**src/rtl/modred_final_pkg.sv**
```systemverilog
`default_nettype none
// +----------------------------------------------------------------------+
// | modred_final_pkg : shared widths and types for the reduction output  |
// | stage of the word-level modular reduction chain.                     |
// | Rev 1.0                                                              |
// +----------------------------------------------------------------------+
package modred_final_pkg;

    localparam int c_data_size_arb = 32;
    localparam int c_modred_lat    = 4;

    localparam int c_err_range = 0;
    localparam int c_err_proto = 1;

    typedef struct packed {
        logic                       vld;
        logic [c_data_size_arb-1:0] data;
    } corr_t;

endpackage : modred_final_pkg
`default_nettype wire

```
**src/rtl/modred_fifo.sv**
```systemverilog
`default_nettype none
// +----------------------------------------------------------------------+
// | modred_fifo : DEPTH-entry synchronous FIFO with a registered         |
// | first-word-fall-through head; full/empty decided by level only.      |
// | Rev 1.0                                                              |
// +----------------------------------------------------------------------+
module modred_fifo #(
    parameter int WIDTH = 32,
    parameter int DEPTH = 4
) (
    input  logic                       clk_i,
    input  logic                       reset_i,
    input  logic                       push_i,
    input  logic [WIDTH-1:0]           push_data_i,
    input  logic                       pop_i,
    output logic [WIDTH-1:0]           data_o,
    output logic                       valid_o,
    output logic [$clog2(DEPTH+1)-1:0] level_o
);
    localparam int c_pw = (DEPTH > 1) ? $clog2(DEPTH) : 1;
    localparam int c_lw = $clog2(DEPTH + 1);

    logic [WIDTH-1:0] mem_q [DEPTH];
    logic [c_pw-1:0]  wr_ptr_q, wr_ptr_d;
    logic [c_pw-1:0]  rd_ptr_q, rd_ptr_d;
    logic [c_lw-1:0]  level_q, level_d;
    logic [c_lw-1:0]  w_level_after_pop;
    logic [WIDTH-1:0] data_q, data_d;
    logic             valid_q, valid_d;
    logic             w_do_push, w_do_pop;

    function automatic logic [c_pw-1:0] ptr_inc(input logic [c_pw-1:0] p);
        return (p == c_pw'(DEPTH - 1)) ? '0 : p + c_pw'(1);
    endfunction

    always_comb begin
        w_do_pop          = valid_q && pop_i;
        // A push arriving at a full FIFO is discarded; live entries are never overwritten.
        w_do_push         = push_i && (level_q != c_lw'(DEPTH));
        w_level_after_pop = level_q - c_lw'(w_do_pop);
        level_d           = w_level_after_pop + c_lw'(w_do_push);
        rd_ptr_d          = w_do_pop  ? ptr_inc(rd_ptr_q) : rd_ptr_q;
        wr_ptr_d          = w_do_push ? ptr_inc(wr_ptr_q) : wr_ptr_q;
        valid_d           = (level_d != '0);
        data_d            = data_q;
        if (w_do_push && (w_level_after_pop == '0)) begin
            data_d = push_data_i;
        end else if (level_d != '0) begin
            data_d = mem_q[rd_ptr_d];
        end
    end

    always_ff @(posedge clk_i) begin
        if (w_do_push) begin
            mem_q[wr_ptr_q] <= push_data_i;
        end
    end

    always_ff @(posedge clk_i) begin
        if (reset_i) begin
            wr_ptr_q <= '0;
            rd_ptr_q <= '0;
            level_q  <= '0;
            data_q   <= '0;
            valid_q  <= 1'b0;
        end else begin
            wr_ptr_q <= wr_ptr_d;
            rd_ptr_q <= rd_ptr_d;
            level_q  <= level_d;
            data_q   <= data_d;
            valid_q  <= valid_d;
        end
    end

    assign data_o  = data_q;
    assign valid_o = valid_q;
    assign level_o = level_q;

endmodule : modred_fifo
`default_nettype wire

```
**src/rtl/modred_final.sv**
```systemverilog
`default_nettype none
// +----------------------------------------------------------------------+
// | modred_final : output stage of the modular reduction chain; valid    |
// | alignment, final conditional subtract of q, credit-gated FIFO.       |
// | Rev 1.0                                                              |
// +----------------------------------------------------------------------+
module modred_final
    import modred_final_pkg::*;
#(
    parameter int CURR_DATA = 34,
    parameter int PIPE_LAT  = c_modred_lat,
    parameter int DEPTH     = 4
) (
    input  logic                       clk_i,
    input  logic                       reset_i,
    input  logic [c_data_size_arb-1:0] q_i,
    input  logic                       in_valid_i,
    output logic                       in_ready_o,
    input  logic [CURR_DATA-1:0]       c_i,
    output logic [c_data_size_arb-1:0] out_data_o,
    output logic                       out_valid_o,
    input  logic                       out_ready_i,
    output logic [$clog2(DEPTH+1)-1:0] level_o,
    output logic [1:0]                 err_o
);
    localparam int c_dw = c_data_size_arb;
    localparam int c_cw = $clog2(DEPTH + PIPE_LAT + 2) + 1;
    localparam int c_qpad = CURR_DATA + 1 - c_dw;

    logic [PIPE_LAT-1:0]  vld_sr_q, vld_sr_d;
    corr_t                corr_q, corr_d;
    logic [1:0]           err_q, err_d;
    logic                 w_tap;
    logic [CURR_DATA:0]   w_diff;
    logic [CURR_DATA+1:0] w_c_ext, w_two_q;
    logic [c_cw-1:0]      w_inflight, w_credit_used;
    logic                 w_unused_diff;

    generate
        if (PIPE_LAT > 1) begin : g_sr_multi
            assign vld_sr_d = {vld_sr_q[PIPE_LAT-2:0], in_valid_i};
        end else begin : g_sr_single
            assign vld_sr_d = in_valid_i;
        end
    endgenerate

    assign w_tap = vld_sr_q[PIPE_LAT-1];

    always_comb begin
        w_diff      = {1'b0, c_i} - {{c_qpad{1'b0}}, q_i};
        w_c_ext     = {2'b00, c_i};
        w_two_q     = {{c_qpad{1'b0}}, q_i, 1'b0};
        corr_d.vld  = w_tap;
        corr_d.data = corr_q.data;
        // A negative difference (sign bit set) means C was already below q.
        if (w_tap) begin
            corr_d.data = w_diff[CURR_DATA] ? c_i[c_dw-1:0] : w_diff[c_dw-1:0];
        end
        err_d = err_q;
        if (w_tap && (w_c_ext >= w_two_q)) begin
            err_d[c_err_range] = 1'b1;
        end
        if (in_valid_i && !in_ready_o) begin
            err_d[c_err_proto] = 1'b1;
        end
    end

    assign w_unused_diff = ^w_diff;

    // Every accepted sample holds a credit until it is popped from the FIFO.
    always_comb begin
        w_inflight = c_cw'(corr_q.vld);
        for (int i = 0; i < PIPE_LAT; i++) begin
            w_inflight = w_inflight + c_cw'(vld_sr_q[i]);
        end
        w_credit_used = c_cw'(level_o) + w_inflight;
        in_ready_o    = (w_credit_used < c_cw'(DEPTH));
    end

    always_ff @(posedge clk_i) begin
        if (reset_i) begin
            vld_sr_q <= '0;
            corr_q   <= '0;
            err_q    <= '0;
        end else begin
            vld_sr_q <= vld_sr_d;
            corr_q   <= corr_d;
            err_q    <= err_d;
        end
    end

    assign err_o = err_q;

    modred_fifo #(
        .WIDTH (c_dw),
        .DEPTH (DEPTH)
    ) u_fifo (
        .clk_i       (clk_i),
        .reset_i     (reset_i),
        .push_i      (corr_q.vld),
        .push_data_i (corr_q.data),
        .pop_i       (out_ready_i),
        .data_o      (out_data_o),
        .valid_o     (out_valid_o),
        .level_o     (level_o)
    );

endmodule : modred_final
`default_nettype wire

```
**config.mk**
```make
export PLATFORM = asap7
export DESIGN_NAME = modred_final
export DESIGN_NICKNAME = d
export VERILOG_FILES = /design/src/rtl/modred_final_pkg.sv /design/src/rtl/modred_fifo.sv /design/src/rtl/modred_final.sv
export SDC_FILE = /design/constraint.sdc
export NUM_CORES = 1
export LEC_CHECK = 0
export BUFFER_PORTS_ARGS = -buffer_cell BUFx2_ASAP7_75t_R
export CORE_ASPECT_RATIO = 0.6
export CORE_UTILIZATION = 35
export CORNER = BC
export CTS_BUF_LIST = BUFx8_ASAP7_75t_R
export CTS_CLUSTER_DIAMETER = 50
export DETAILED_ROUTE_END_ITERATION = 8
export PLACE_DENSITY = 0.52
export SLEW_MARGIN = 20
export SYNTH_ARGS = -nofsm -noshare
export SYNTH_HDL_FRONTEND = slang
export SYNTH_SLANG_ARGS = --single-unit
```
**constraint.sdc**
```tcl
# times in ps, capacitances in fF
create_clock -name clk_i -period 250 [get_ports clk_i]
set_clock_uncertainty 10 [all_clocks]
set_input_delay 25 -clock clk_i [delete_from_list [all_inputs] [get_ports clk_i]]
set_output_delay 25 -clock clk_i [all_outputs]
set_load 5 [all_outputs]
```
Word level (Yosys, flattened, before mapping) --
Memory sizes are Yosys's and may differ from the RTL's. Cells that the tools add are included.
Word-level totals: output and inout bits 39, word-level logic and storage cells 43, memories kept 1, bits in registers 79, bits of input ports 70, RAM bits 128
Memories:
- u_fifo.mem_q | depth 4, bits a word 32, rd ports 1, clocked after Yosys merged registers in 0, write ports 1, RTL line modred_fifo.sv:23 | logic [WIDTH-1:0] mem_q [DEPTH];
Operators by class: reduce and logical (&&, ||, !) cells 9, multiplexer cells 8, eq/ne operators 3, add/subtract/negate cells 10, $lt $le $gt $ge 2
Operators with widths (number):
- two-way mux 32 bit | 3
- subtractor 34 x 32 -> 35 bit | 1
- greater-or-equal comparator 34 x 33 -> 1 bit | 1
- two-way mux 2 bit | 3
- adder 3 x 5 -> 5 bit | 1
- adder 4 x 1 -> 5 bit | 1
- logical AND 1 bit | 5
- less-than comparator 5 x 3 -> 1 bit (second input constant) | 1
- adder 2 x 1 -> 2 bit (second input constant) | 2
- adder 3 x 1 -> 4 bit | 1
- equality test 2 bit (second input constant) | 2
- adder 2 x 1 -> 3 bit | 1
- adder 3 x 1 -> 3 bit | 1
- zero test 3 bit | 1
- != test 3 bit (second input constant) | 1
- nonzero test 3 bit | 1
- subtractor 3 x 1 -> 3 bit | 1
- adder 1 x 1 -> 2 bit | 1
- two-way mux 1 bit | 2
- nonzero test 2 bit | 1
- zero test 1 bit | 1

Depth between registers and ports, before layout --
Gate-level depths: netlist of run 1.
depth after elaboration 8, mapped depth 12, gate-level depth less buffers 11

By module --
A second synthesis of run 1 with hierarchy kept.
Second synthesis, totals: cells, all modules 1751, area total of the unflattened synthesis 216.936 µm²
By module, submodules not included:
- modred_fifo | area each 133.145 µm², times used 1, cells each 1010, seq. area each 48.989 µm²
- modred_final | area each 83.791 µm², times used 1, cells each 741, seq. area each 11.372 µm²

Least setup slack after synthesis of run 1 --
Ideal clock, no wire load.
path kind input to register, start input q_i[0], end register corr_q[19] (netlist bit), library setup time 9.1 ps, stages 12, slack -35.8 ps, required time 230.9 ps, arrival 266.7 ps, buffers on the path 1, cell sequence INVx1 -> NOR2x1 -> FAx1 -> MAJx2 -> OA211x2 -> OR4x1 -> AO211x2 -> AO21x2 -> AO21x2 -> BUFx6f -> AND2x2 -> AO221x2
Between the ends: longest elaborated chain between the ends 2
RTL lines:
- start, declared | RTL line modred_final.sv:16 | input logic [c_data_size_arb-1:0] q_i,
- subtractor 34 x 32 -> 35 bit | RTL line modred_final.sv:50 | w_diff = {1'b0, c_i} - {{c_qpad{1'b0}}, q_i};
- two-way mux 32 bit | RTL line modred_final.sv:57 | corr_d.data = w_diff[CURR_DATA] ? c_i[c_dw-1:0] : w_diff[c_dw-1:0];
- end signal, assigned | RTL line modred_final.sv:87 | corr_q <= corr_d;
- end, declared | RTL line modred_final.sv:31 | corr_t corr_q, corr_d;
Every way passes these cells. A chain may end at the register's enable or synchronous reset.

Worst setup path after layout of run 1 --
start register vld_sr_q[3], end output in_ready_o
Between the ends: longest elaborated chain between the ends 3
RTL lines:
- start, declared | RTL line modred_final.sv:30 | logic [PIPE_LAT-1:0] vld_sr_q, vld_sr_d;
- start signal, assigned | RTL line modred_final.sv:86 | vld_sr_q <= vld_sr_d;
- adder 4 x 1 -> 5 bit | RTL line modred_final.sv:74 | w_inflight = w_inflight + c_cw'(vld_sr_q[i]);
- adder 3 x 5 -> 5 bit | RTL line modred_final.sv:76 | w_credit_used = c_cw'(level_o) + w_inflight;
- less-than comparator 5 x 3 -> 1 bit | RTL line modred_final.sv:77 | in_ready_o = (w_credit_used < c_cw'(DEPTH));
- end, declared | RTL line modred_final.sv:18 | output logic in_ready_o,
Every way passes these cells.

==> summary.txt, run 1 <==
Clock tree
  • Worst skew pair latency: around 64 ps
  • H-tree depth: 1
  • CTS buffer count: 22
  • Deepest clock path buffer count: 3
  • Clk slew on worst S/H paths: 13 ps
  • Root buffer cell: BUFx8
  • Clock sinks: between 200 and 250
  • CTS tree: done

Route
  • DR DRC count: 0
  • Final wirelength: around 5200 um
  • Post-route ant nets: 0
  • TritonRoute pass-1 iters: 4
  • Via density: around 7.5
  • Vias: 15,874
  • WL per Instance: between 2 and 2.5 um
  • DRT iter0 DRCs: between 200 and 300

Global route
  • First-pass GRT wire length: approximately 7600 um
  • Vias in the first global route: between 10,000 and 15,000
  • All-Layer GR Usage: 0.0891
  • Pin count of the biggest net entering global routing: 36
  • Grt ovf: 0

Min path
  • Hold Crit Start: q_i[31]
  • Hold Path Class: input pin to flop

Synth
  • Post-synth top flop: DFFHQNx1
  • Yosys top cell by area: DFFHQNx1
  • Top-count cell post-synth: INVx1
  • Cell count after synthesis: 1,635
  • Synth top area cells: DFFHQNx1 (31%), NAND2x1 (8.2%), OA211x2 (5.8%)
  • #FFs+latches synth: just over 200
  • Asr flop ratio synth: 0
  • Synth Cell Area: 197 um2
  • YS warnings: 1
  • Mapped Nets: 1,707
  • Post-synthesis cell type count: 47
  • Commonest cells post-synth: INVx1 (223), DFFHQNx1 (207), NAND2x1 (185)
  • Post-synth top area share: 0.306
  • Post-synthesis average cell area: approximately 0.12 um2
  • Register area share after synthesis: 0.306

STA
  • Final hold vios: 0
  • Fmax: between 3000 and 4000 MHz
  • Tightest Pin Transition: roughly 64 ps
  • Final-report setup violation count: 10
  • Max-slew violations: 0
  • Unrepaired setup endpoints after global routing: yes
  • Final worst slack: -37.7 ps
  • Hold Slack: between 3 and 4 ps
  • Final Critical Period: between 200 and 300 ps
  • Final setup TNS: -53.5 ps
  • Crit share post-route: 1.15
  • Relative max-transition margin: 0.801

Placed design
  • HPWL Detailed: ~4000 um
  • # placed instances: approximately 2,000
  • PortBufs: 108
  • Gpl congestion: around 0.6

Power and ir drop
  • Leakage: around 0.17 uW
  • Pwr Density: 18,800 mW/mm2
  • VDD IR-drop max: 5.41 mV

Floorplanning
  • Initial Util: 0.357
  • Die Area: 666 um2
  • Row cnt: 67
  • Ports: 109
  • Core area: 554 um2
  • Die height: approximately 20 um
  • Chip Width: approximately 33 um

Final layout
  • Nets@finish: 2,014
  • Area growth, synth to finish: 19.6%
  • Fin cells: 2,120
  • Share of layout cells above drive strength 1: 0.463
  • ANT cells: 0

Run status
  • Violated checks: setup timing
  • Status: complete, but fails checks

Setup path
  • Critical R2R Launch: u_fifo.valid_o
  • Worst Setup End Kind: output port
  • CP Data Arrival Time: between 200 and 300 ps
  • CP startpoint: vld_sr_q[3]
  • Worst Path Required: approximately 220 ps
  • Reg2Reg Setup Slack: -3 ps
  • Worst-path fanout max: 3
  • Setup CP Type: flop to output port
  • CP Launch Type: flop

Flow run
  • MaxCap Viol Count: 0
==> worst paths after layout <==
kind | cells past startpoint | to
setup reg to reg | 11 | u_fifo.data_o[23]
hold reg to reg | 1 | u_fifo.data_o[7]
setup / recovery | 7 | in_ready_o
hold / removal | 5 | corr_q[31]
==> cell usage in the layout (no fill, tap or decap), types with 10 or more instances in the layout <==
| master | netlist | layout |
|---|---|---|
| BUFx8 | 0 | 26 |
| OR3x1 | 60 | 60 |
| DFFHQNx1 | 207 | 207 |
| OA211x2 | 98 | 98 |
| MAJx2 | 17 | 17 |
| INVx1 | 223 | 223 |
| AO21x1 | 108 | 107 |
| AND2x2 | 105 | 99 |
| AO32x1 | 16 | 16 |
| XNOR2x2 | 60 | 60 |
| BUFx3 | 9 | 233 |
| OA21x2 | 108 | 108 |
| XOR2x2 | 12 | 12 |
| OAI22x1 | 35 | 35 |
| AND3x1 | 50 | 50 |
| AO22x1 | 14 | 14 |
| AO31x2 | 10 | 10 |
| NOR2x1 | 18 | 17 |
| AOI21x1 | 64 | 64 |
| BUFx2 | 118 | 132 |
| XNOR2x1 | 13 | 13 |
| AO221x1 | 19 | 19 |
| BUFx6f | 4 | 38 |
| NAND2x1 | 185 | 185 |
==> registers in the layout (all words and copies together) (netlist names) <==
register and count:
vld_sr_q 4, u_fifo.level_o 3, u_fifo.wr_ptr_q 2, u_fifo.mem_q 128, u_fifo.data_o 32, u_fifo.valid_o 1, err_o 2, corr_q 33
u_fifo.rd_ptr_q 2
==> where the power goes <==
group          internal (uW)  total [uW]  switching (uW)
Sequential              1550        1690             141
Clock                    479         925             447
Combinational            953        1810             861
==> metrics by stage <==
step	instance area [um2]	total power, uW	utilization	setup WS, ps
2_1_floorplan	199	3100	-	-20.6
3_3_place_gp	225	3490	0.407	-54.7
3_5_place_dp	225	3500	0.407	-57.9
4_1_cts	233	4410	0.420	-45.4
5_1_grt	236	4570	0.426	-47.5
6_report	236	4430	0.426	-37.7
==> per-layer routing <==
metal / wire length, um / GRT usage / vias to the layer above
M6: 0 / 0 / 0
M7: 0 / 0 / -
M4: 474 / 0.0242 / 140
M5: 108 / 0.0101 / 0
M2: 2450 / 0.244 / 8717
M1: - / - / 6105
M3: 2130 / 0.157 / 912
==> kinds of logic after synthesis <==
family / synth area share
xor+xnor: 0.0700
simple gates: 0.210
fa+ha+maj: 0.0134
compound gates: 0.300
buf+inv: 0.102
flops: 0.306
==> worst max-delay path, stage by stage, from the launching register on <==
cell	delay (ps)
DFFHQNx1	42
INVx2	11
FAx1	38
BUFx3	18
OA211x2	22
OA21x2	17
OA211x2	25
BUFx6f	16
==> cell type report <==
type | count | area [um2]
Clock buffer | 26 | 4.55
Clock inverter | 8 | 0.452
Inverter | 223 | 9.96
Fill cell | 2839 | 318
Sequential cell | 207 | 60.4
Timing Repair Buffer | 416 | 38.4
Multi-Input combinational cell | 1072 | 118
Tap cell | 168 | 4.90
==> timing repair <==
| action | CTS | global route |
|---|---|---|
| pin swaps | 2 | 34 |
| hold buffers | 26 | 1 |
| endpoints found under the setup margin | 6 | 33 |
| resized for setup | 6 | 25 |
| cloned | 0 | 7 |
| setup buffers | 2 | 20 |
| endpoints found under the hold margin | 23 | 1 |
No activity file was read; power rests on OpenSTA's default activity.
==> run 2: changes to the inputs <==
--- a/config.mk
+++ b/config.mk
@@ -16,4 +16,6 @@
 export SLEW_MARGIN = 20
 export SYNTH_ARGS = -nofsm -noshare
 export SYNTH_HDL_FRONTEND = slang
+export SYNTH_HIERARCHICAL = 1
+export SYNTH_MINIMUM_KEEP_SIZE = 0
 export SYNTH_SLANG_ARGS = --single-unit
==> run 2 against run 1 <==
The flow still finishes with violations (setup timing). Clock-buffer cell count grew 1. Worst setup slack lost 16 ps. Wire length grew 24%. Critical path type unchanged. Largest cell class unchanged.
==> summary.txt, run 2 <==
Setup path
  • CP Launch Type: flop
  • Worst Path Required: 215 ps (about the same)
  • Worst-path fanout max: 2 (-1)
  • Worst Setup End Kind: output port
  • CP Data Arrival Time: 269 ps (+16 ps)
  • Setup CP Type: flop to output port

Route
  • Post-route ant nets: 0 (unchanged)
  • TritonRoute pass-1 iters: 4 (unchanged)
  • Via density: 8.29 (+11%)
  • Wire length on M4: 648 um (+37%)
  • M2 wire length: 2990 um (+22%)
  • DRT iter0 DRCs: 457 (+54%)
  • Final wirelength: 6420 um (+24%)
  • WL per Instance: 2.90 um (+19%)
  • Routed M3 length: 2650 um (+24%)
  • Max Used Layer: M5
  • Vias: 18,343 (+16%)
  • DR DRC count: 0 (unchanged)

Final layout
  • Commonest non-fill, non-tap cells in the layout: BUFx3 (229), DFFHQNx1 (204), AO21x1 (196)
  • Max reg flops: 128 (unchanged)
  • Area growth, synth to finish: 16.6%
  • Final non-filler cell area: 253 um2 (+7.0%)
  • Nets@finish: 2,093 (+3.9%)
  • ANT cells: 0 (unchanged)
  • Final Util: 0.411 (-0.0152)
  • Commonest non-fill, non-tap cell in the layout: BUFx3
  • Reg with most FFs: u_fifo/mem_q
  • Share of layout cells above drive strength 1: 0.432 (-0.0307)

Global route
  • All-Layer GR Usage: 0.100 (+0.0111)
  • First-pass GRT wire length: 9210 um (+22%)
  • Pin count of the biggest net entering global routing: 55 (+53%)
  • Vias in the first global route: 15,887 (+13%)
  • Grt ovf: 0 (unchanged)

Floorplanning
  • Ports: 109 (unchanged)
  • Initial Util: 0.353 (-0.00372)
  • Die Area: 727 um2 (+9.1%)
  • Row cnt: 71 (+6.0%)
  • Core area: 615 um2 (+11%)
  • Die height: 21.3 um (+4.3%)
  • Chip Width: 34.1 um (+4.5%)

Clock tree
  • CTS tree: done
  • CTS buffer count: 23 (+4.5%)
  • Clock sinks: 207 (unchanged)
  • H-tree depth: 1 (unchanged)
  • Clk slew on worst S/H paths: 13 ps (about the same)
  • Root buffer cell: BUFx8
  • Worst skew pair latency: 63 ps (about the same)
  • Deepest clock path buffer count: 3 (unchanged)

Synth
  • Largest family of logic cells by synthesized area: compound AO/OA/AOI/OAI gates
  • Post-synth top area share: 0.278 (-0.0274)
  • Register area share after synthesis: 0.278 (-0.0274)
  • #FFs+latches synth: 207 (unchanged)
  • Compound-Gate Fraction of Synth Area: 0.350 (+0.0502)
  • Top-count cell post-synth: DFFHQNx1
  • Cell count after synthesis: 1,751 (+7.1%)
  • Post-synthesis average cell area: 0.124 um2 (+2.6%)
  • Synth Cell Area: 217 um2 (+9.9%)
  • Synth top area cells: DFFHQNx1 (28%), OA211x2 (8.3%), AO21x1 (7.9%)
  • Commonest cells post-synth: DFFHQNx1 (207), AO21x1 (197), INVx1 (182)
  • Yosys top cell by area: DFFHQNx1
  • XOR/XNOR Fraction of Synth Area: 0.0547 (-0.0153)
  • Asr flop ratio synth: 0 (unchanged)
  • Mapped Nets: 1,824 (+6.9%)
  • Post-synthesis simple-gate area fraction: 0.207 (-0.00302)
  • Post-synth top flop: DFFHQNx1
  • Post-synthesis cell type count: 47 (unchanged)
  • Post-synthesis adder-cell area fraction: 0.0167 (+0.00337)
  • YS warnings: 33 (+32)

STA
  • Final worst slack: -53.6 ps (-15.9 ps)
  • Hold Slack: 3.60 ps (-0.122 ps)
  • Max-slew violations: 0 (unchanged)
  • Final Critical Period: 304 ps (+15.9 ps)
  • Unrepaired setup endpoints after global routing: yes
  • Fmax: 3290 MHz (-5.2%)
  • Final-report setup violation count: 4 (-6)
  • Relative max-transition margin: 0.709 (-0.0923)
  • Crit share post-route: 1.21 (+0.0636)
  • Tightest Pin Transition: 93.3 ps (+29.5 ps)
  • Final hold vios: 0 (unchanged)

Power and ir drop
  • Overall Power: 4230 uW (-4.6%)
  • VDD IR-drop max: 8.24 mV (+52%)
  • Leakage: 0.168 uW (+0.16%)
  • Pwr Density: 16,700 mW/mm2 (-11%)

Flow run
  • MaxCap Viol Count: 0 (unchanged)

Placed design
  • HPWL Detailed: 4380 um (+11%)
  • Place WS: -66.1 ps (-8.21 ps)
  • Post-place instance area: 242 um2 (+7.6%)
  • Gpl congestion: 0.576 (-5.5%)
  • PortBufs: 108 (unchanged)

Min path
  • Hold Path Class: input pin to flop

Run status
  • Status: complete, but fails checks
  • Violated checks: setup timing
==> run 2: cell count changes after synthesis, sizes merged, moves of 37 or more <==
cell / before / now
AND2: 106 / 65
AND4: 15 / 75
AO21: 110 / 198
AOI21: 64 / 10
INV: 223 / 186
NAND2: 185 / 49
NOR2: 18 / 147
OA21: 108 / 67
OA211: 98 / 154
OR3: 62 / 23
OR4: 6 / 43
==> run 2: worst paths after layout <==
check	slack, ps	end	cells after the start	startpoint
worst min-delay path	4	corr_q[28]	4	c_i[28]
worst max register to register	-2	u_fifo/data_o[8]	7	u_fifo/rd_ptr_q[0]
worst min register to register	28	vld_sr_q[2]	1	vld_sr_q[1]
worst max-delay path	-54	in_ready_o	9	u_fifo/level_o[0]
==> run 2: cells by family after synthesis <==
| family | after synthesis |
|---|---|
| AND/OR/NAND/NOR | 478 |
| buffers and inverters | 342 |
| flip-flops | 207 |
| XOR/XNOR | 73 |
| adder cells (fa/ha/maj) | 26 |
| AO/OA/AOI/OAI | 625 |
==> run 2: routing by layer <==
layer,global-route usage,vias up
M1,-,6862
M2,0.279,10137
M3,0.172,1205
M4,0.0272,139
M5,0.0138,0
M6,0,0
M7,0,-
==> run 2: layout make-up <==
cell class,count,area [um2]
inverter,186,8.38
fill,3057,362
multi-input combinational,1202,137
sequential,207,60.4
timing repair buffer,400,36.9
clock buffer,27,4.72
tap,178,5.19
clock inverter,13,0.598
==> run 2: critical path, stage by stage (launching register included) <==
cell and delay, ps:
DFFHQNx2 44, INVx2 9, INVx2 7, FAx1 45, FAx1 22, INVx1 12
MAJx2 20, OA21x2 19, NOR2x1 8, BUFx3 17
==> run 2: report_power, final <==
part / internal, uW / leakage, uW / switching, uW / total [uW]
clock: 498 / 0.00435 / 465 / 963
sequential: 1470 / 0.0306 / 111 / 1580
combinational: 882 / 0.133 / 801 / 1680
total: 2850 / 0.168 / 1380 / 4230
==> run 2: metrics by stage <==
stage	setup TNS [ps]	std cells
after global routing	-84.4	2213
after CTS	-58.3	2197
after global placement	-1729	2133
after detailed placement	-1780	2133
after floorplan	-856	1751
final	-56.1	2213
==> run 2: what timing repair did <==
item / in CTS / in global routing
endpoints found under the setup margin: 32 / 41
setup buffers: 7 / 9
hold buffers: 15 / 0
gates cloned: 2 / 11
gates resized for setup: 13 / 39
hold endpoints to repair: 37 / 0
pin swaps: 2 / 28
